File: src/rtl/lc3b_types.sv
// Shared LC-3b type definitions: data word, memory byte enables,
// memory operation kind and memory responder FSM states.
package lc3b_types;

   typedef logic [15:0] lc3b_word;
   typedef logic [1:0]  lc3b_mem_be;

   typedef enum logic {
      MEM_OP_READ,
      MEM_OP_WRITE
   } lc3b_mem_op;

   typedef enum logic [1:0] {
      MEM_IDLE,
      MEM_BUSY,
      MEM_RESP
   } lc3b_mem_state;

   // Width of the latency down-counter; holds LATENCY-1 for LATENCY up to 15.
   localparam int MEM_CNT_W = 4;

endpackage

File: src/rtl/mem_array.sv
// Word array built from two independent byte lanes so each lane maps onto
// its own block RAM with a synchronous write and a registered read.
module mem_array
   import lc3b_types::*;
#(
   parameter int ADDR_W = 8
) (
   input  logic              clk,
   input  logic              reset_n,
   input  logic              wr_en,
   input  logic [1:0]        wr_be,
   input  logic              rd_en,
   input  logic [ADDR_W-1:0] index,
   input  logic [15:0]       wr_data,
   output logic [15:0]       rd_data
);

   localparam int DEPTH = 2 ** ADDR_W;

   genvar gi;
   generate
      for (gi = 0; gi < 2; gi++) begin : g_lane
         logic [7:0] lane_q [DEPTH];
         logic [7:0] rd_byte_q;

         // Lane write: only when this lane's byte enable is set.
         always_ff @(posedge clk) begin
            if (wr_en && wr_be[gi]) begin
               lane_q[index] <= wr_data[gi*8 +: 8];
            end
         end

         // Registered read; the output register is the only part that resets.
         always_ff @(posedge clk or negedge reset_n) begin
            if (!reset_n) begin
               rd_byte_q <= 8'h00;
            end else if (rd_en) begin
               rd_byte_q <= lane_q[index];
            end
         end

         assign rd_data[gi*8 +: 8] = rd_byte_q;
      end
   endgenerate

endmodule

File: src/rtl/lc3b_mem_responder.sv
// LC-3b memory responder: captures a read/write request, waits LATENCY busy
// cycles, performs the access and pulses mem_resp for one cycle.
// Optional macro LC3B_MEM_ABORT_EN: dropping both requests while busy
// abandons the transaction without touching memory or mem_rdata.
module lc3b_mem_responder
   import lc3b_types::*;
#(
   parameter int ADDR_W  = 8,
   parameter int LATENCY = 2
) (
   input  logic        clk,
   input  logic        reset_n,
   input  logic        mem_read,
   input  logic        mem_write,
   input  logic [1:0]  mem_byte_enable,
   input  logic [15:0] mem_address,
   input  logic [15:0] mem_wdata,
   output logic [15:0] mem_rdata,
   output logic        mem_resp
);

   lc3b_mem_state         state_q, state_d;
   logic [MEM_CNT_W-1:0]  count_q, count_d;
   lc3b_mem_op            op_q, op_d;
   logic [ADDR_W-1:0]     index_q, index_d;
   lc3b_word              wdata_q, wdata_d;
   lc3b_mem_be            be_q, be_d;
   logic                  resp_q;
   logic                  rd_en;
   logic                  wr_en;
   logic                  abort;

   // Upper address bits and the byte-select bit do not take part in indexing.
   logic unused_addr;
   assign unused_addr = ^{mem_address[15:ADDR_W+1], mem_address[0]};

`ifdef LC3B_MEM_ABORT_EN
   assign abort = ~mem_read & ~mem_write;
`else
   assign abort = 1'b0;
`endif

   // Next-state logic: capture in IDLE, count down in BUSY, single RESP cycle.
   always_comb begin
      state_d = state_q;
      count_d = count_q;
      op_d    = op_q;
      index_d = index_q;
      wdata_d = wdata_q;
      be_d    = be_q;
      rd_en   = 1'b0;
      wr_en   = 1'b0;
      case (state_q)
         MEM_IDLE: begin
            if (mem_read || mem_write) begin
               // A simultaneous read and write is serviced as a write.
               op_d    = mem_write ? MEM_OP_WRITE : MEM_OP_READ;
               index_d = mem_address[ADDR_W:1];
               wdata_d = mem_wdata;
               be_d    = mem_byte_enable;
               count_d = MEM_CNT_W'(LATENCY - 1);
               state_d = MEM_BUSY;
            end
         end
         MEM_BUSY: begin
            if (abort) begin
               state_d = MEM_IDLE;
            end else if (count_q != '0) begin
               count_d = count_q - 1'b1;
            end else begin
               rd_en   = (op_q == MEM_OP_READ);
               wr_en   = (op_q == MEM_OP_WRITE);
               state_d = MEM_RESP;
            end
         end
         MEM_RESP: begin
            state_d = MEM_IDLE;
         end
         default: begin
            state_d = MEM_IDLE;
         end
      endcase
   end

   // State and captured-request registers; reset discards any pending request.
   always_ff @(posedge clk or negedge reset_n) begin
      if (!reset_n) begin
         state_q <= MEM_IDLE;
         count_q <= '0;
         op_q    <= MEM_OP_READ;
         index_q <= '0;
         wdata_q <= '0;
         be_q    <= '0;
         resp_q  <= 1'b0;
      end else begin
         state_q <= state_d;
         count_q <= count_d;
         op_q    <= op_d;
         index_q <= index_d;
         wdata_q <= wdata_d;
         be_q    <= be_d;
         // Registered copy of "in RESP" so mem_resp has no path from inputs.
         resp_q  <= (state_d == MEM_RESP);
      end
   end

   assign mem_resp = resp_q;

   mem_array #(
      .ADDR_W (ADDR_W)
   ) u_mem_array (
      .clk     (clk),
      .reset_n (reset_n),
      .wr_en   (wr_en),
      .wr_be   (be_q),
      .rd_en   (rd_en),
      .index   (index_q),
      .wr_data (wdata_q),
      .rd_data (mem_rdata)
   );

endmodule
File: config.mk
export PLATFORM = ihp-sg13g2
export DESIGN_NAME = lc3b_mem_responder
export DESIGN_NICKNAME = d
export VERILOG_FILES = /design/src/rtl/lc3b_types.sv /design/src/rtl/mem_array.sv /design/src/rtl/lc3b_mem_responder.sv
export SDC_FILE = /design/constraint.sdc
export NUM_CORES = 2
export LEC_CHECK = 0
export ABC_CLOCK_PERIOD_IN_PS = 2310
export BUFFER_PORTS_ARGS = -buffer_cell sg13g2_buf_1
export CAP_MARGIN = 10
export CORE_ASPECT_RATIO = 0.6
export CORE_MARGIN = 25
export CORE_UTILIZATION = 60
export DETAILED_ROUTE_END_ITERATION = 8
export GPL_TIMING_DRIVEN = 0
export PLACE_DENSITY_LB_ADDON = 0.3
export SLEW_MARGIN = 10
export SYNTH_ARGS = -nofsm -noshare
export SYNTH_HDL_FRONTEND = slang
export SYNTH_SLANG_ARGS = --single-unit
File: constraint.sdc
create_clock -name clk -period 2.31 [get_ports clk]
set_input_delay 0.1155 -clock clk [delete_from_list [all_inputs] [get_ports clk]]
set_output_delay 0.1155 -clock clk [all_outputs]
set_load 0.02 [all_outputs]
==> flow_metrics.py <==
metrics = {
    "critical_path": {
        "path_class": "reg2reg",
        "r2r_slack_ns": -0.89,
        "critPathCaptureType": "flip-flop",
        "worstPathArrival_ns": 3.59,
        "critPathCapture": "u_mem_array.g_lane[1].rd_byte_q[2]$_DFFE_PN0P_",
        "worst_r2r_endpoint": "u_mem_array.g_lane[1].rd_byte_q[2]$_DFFE_PN0P_",
        "r2r_start": "index_q[2]$_DFFE_PN0P_",
        "worstSetupStartpointType": "flip-flop",
        "worst_ep_required_time_ns": 2.71,
        "cp_max_fo": 8,
        "critPathLaunch": "index_q[2]$_DFFE_PN0P_",
        "rr_worst_depth": 13,
    },
    "route": {
        "wl_metal3_um": 661000,
        "vias_per_cell": 7.62,
        "ant_nets": 0,
        "first_iter_violations": 18213,
        "wl_per_cell_um": 78.6,
        "totalWireLength_um": 1480000,
        "drt-metal2-wl_um": 452000,
        "wl_metal4_um": 168000,
        "drc": 0,
        "vias": 143476,
        "drtPass1Iterations": 7,
    },
    "timing": {
        "fin_ws_ns": -0.889,
        "rsz0062_at_grt": "true",
        "drv_fanout": 17,
        "max_slew_margin_pct": 59.1,
        "fin_tns_setup_ns": -527.68,
        "max_freq_mhz": 313,
        "period_minus_slack_ns": 3.20,
        "setup_viol": 2874,
        "worstMarginPinSlew_ns": 1.03,
        "hold_violations": 0,
        "finalCritPeriodShare_pct": 138,
        "drv_slew": 0,
        "fin_hold_ws_ns": 0.227,
        "clock-skew-final_ns": 0.0481,
    },
    "job": {
        "maxCapViolCount": 0,
    },
    "clock_network": {
        "cts_tree": "built",
        "cts_max_level": 7,
        "clkSlewWorstSetupHoldPaths_ns": 0.03,
        "cts_root_buf": "buf_16",
        "cts.sinks": 4145,
        "cts_made_buffers": 656,
        "cts_buffer_depth": 4,
        "worstSkewPairLatency_ns": 0.56,
    },
    "global_routing": {
        "grt_start_max_net_pins": 17,
        "antenna_found_initial": 29,
        "grt_usage_pct": 26.6,
        "gr-total-overflow": 0,
        "grt_pass1_wl_um": 1780000,
        "grt_pass1_vias": 134412,
    },
    "power_and_ir_drop": {
        "powerDensity_nw_per_um2": 628,
        "leakagePower_nw": 13100,
        "irDropWorstVdd_uv": 34200,
    },
    "placement": {
        "port_buffers": 46,
        "gp_congestion": 0.719,
        "dp_hpwl_um": 1160000,
    },
    "logic_synthesis": {
        "syn_area_per_cell_um2": 28.5,
        "synth.distinct_cells": 35,
        "ys_seq_elements": 4145,
        "yosysSeqAreaShare_pct": 57.1,
        "synth_area_um2": 355000,
        "synthCells": 12483,
        "yosys_warnings": 1,
    },
    "layout": {
        "drive_gt1_share_pct": 15.0,
        "multi_input_area_um2": 133000,
        "n_fill_cell": 19799,
        "syn2layout_area_growth_pct": 26.1,
        "final_nets": 18718,
        "ff_latch_area_um2": 203000,
        "mostFrequentLayoutCells": "mux2_1 (4251), dfrbpq_1 (4139), tiehi (4096)",
        "final_common_cell": "mux2_1",
    },
    "floorplanning": {
        "num_tap_cells": 0,
        "die_area_um2": 674000,
        "die_w_um": 1040,
        "rows": 157,
        "ios": 55,
        "core_um2": 589000,
        "dieHeight_um": 646,
        "initial_utilization_pct": 60.3,
    },
    "status": {
        "violations": "max-fanout violations, negative setup slack",
        "status": "complete, but fails checks",
    },
    "worst_hold_path": {
        "hp-class": "in2reg",
    },
}
==> Yosys cell counts (all sizes together) <==
cell | number | area (um^2)
and2 | 24 | 218
nand3b | 4 | 50.8
nand4 | 70 | 762
and4 | 9 | 131
or3 | 2 | 25.4
and3 | 6 | 76.2
mux4 | 1072 | 40800
mux2 | 4288 | 77800
dfrbpq | 4145 | 203000
or2 | 8 | 72.6
a21oi | 39 | 354
nand3 | 65 | 590
nand2b | 54 | 490
buf | 1539 | 19900
nor2b | 27 | 299
nor4 | 21 | 240
nand2 | 599 | 5270
a221oi | 24 | 348
or4 | 2 | 29.0
o21ai | 45 | 408
a21o | 7 | 88.9
inv | 27 | 147
nor2 | 70 | 544
nor3 | 74 | 780
tiehi | 1 | 7.26
a22oi | 261 | 2830
==> worst max-delay path, cell delays in order (launching register included) <==
cell and delay, ns:
dfrbpq_2 0.20, buf_16 0.10, inv_8 0.03, buf_16 0.07, buf_16 0.08, buf_2 0.34
buf_2 0.36, buf_4 0.32, buf_4 0.33, a21oi_2 0.29, o21ai_1 0.37, a22oi_1 0.15
and3_2 0.18, a22oi_1 0.10
==> state kept, by name, indices dropped and copies added, names as in the netlist, 2 cells and up <==
register,cells
be_q,2
count_q,4
index_q,8
u_mem_array.g_lane.lane_q,4096
u_mem_array.g_lane.rd_byte_q,16
wdata_q,16
==> where the power goes <==
part	internal (mW)	switching [mW]
registers	102	1.63
logic	40.7	63.9
clock network	47.8	24.7
==> cell type report <==
class | count | area share, %
antenna | 55 | 0.0668
timing repair buffer | 1457 | 5.04
multi-input combinational | 6771 | 29.6
clock inverter | 1 | 0.00121
buffer | 1526 | 5.56
tie | 4096 | 6.64
sequential | 4145 | 45.3
inverter | 27 | 0.0360
clock buffer | 762 | 7.71
==> per-stage QoR <==
step           area [um^2]  power (mW)  worst slack [ns]  utilization (%)  instances
6_report            448000         281            -0.889             76.0      18840
5_1_grt             448000         276            -0.675             76.0      18795
4_1_cts             440000         269            -0.695             74.7      18544
3_5_place_dp        394000         191             -3.84             66.9      17599
3_3_place_gp        385000         177             -2.08             65.4      16624
2_1_floorplan       385000         142             0.688                -      16578
==> what timing repair did <==
item / 4_1_cts / 5_1_grt
setup endpoints to repair: 4116 / 3994
setup buffers: 147 / 255
pin swaps: 114 / 111
endpoints found under the hold margin: 27 / 0
gates resized for setup: 1199 / 572
hold buffers: 41 / 0
==> cells by family (layout without fill, tap and decap cells) <==
kind of cell           after synthesis  after routing  synth area share [%]
buffers and inverters             1566           3773                  5.64
AND/OR/NAND/NOR                   1035           1035                  2.69
flip-flops                        4145           4145                  57.1
multiplexers                      5360           5360                  33.4
other                                1           4151               0.00204
AO/OA/AOI/OAI                      376            376                  1.13
==> routing by layer <==
metal	global-route usage, %	part of all wire, %	vias up
Metal2	40.4	31	68647
Metal1	-	-	58871
Metal5	12.5	13	-
Metal3	45.1	45	12242
Metal4	7.18	11	3716
==> worst min path at each step <==
stage	from	end	slack, ns	cells past startpoint
2_1_floorplan	reset_n	be_q[0]$_DFFE_PN0P_	0.21	0
3_3_place_gp	count_q[3]$_DFFE_PN0P_	count_q[3]$_DFFE_PN0P_	0.28	2
3_5_place_dp	count_q[3]$_DFFE_PN0P_	count_q[3]$_DFFE_PN0P_	0.29	2
4_1_cts	mem_wdata[13]	wdata_q[13]$_DFFE_PN0P_	0.03	3
5_1_grt	mem_wdata[2]	wdata_q[2]$_DFFE_PN0P_	0.04	3
6_report	mem_wdata[13]	wdata_q[13]$_DFFE_PN0P_	0.23	3
Note: power is estimated with default switching activity, not from simulation.
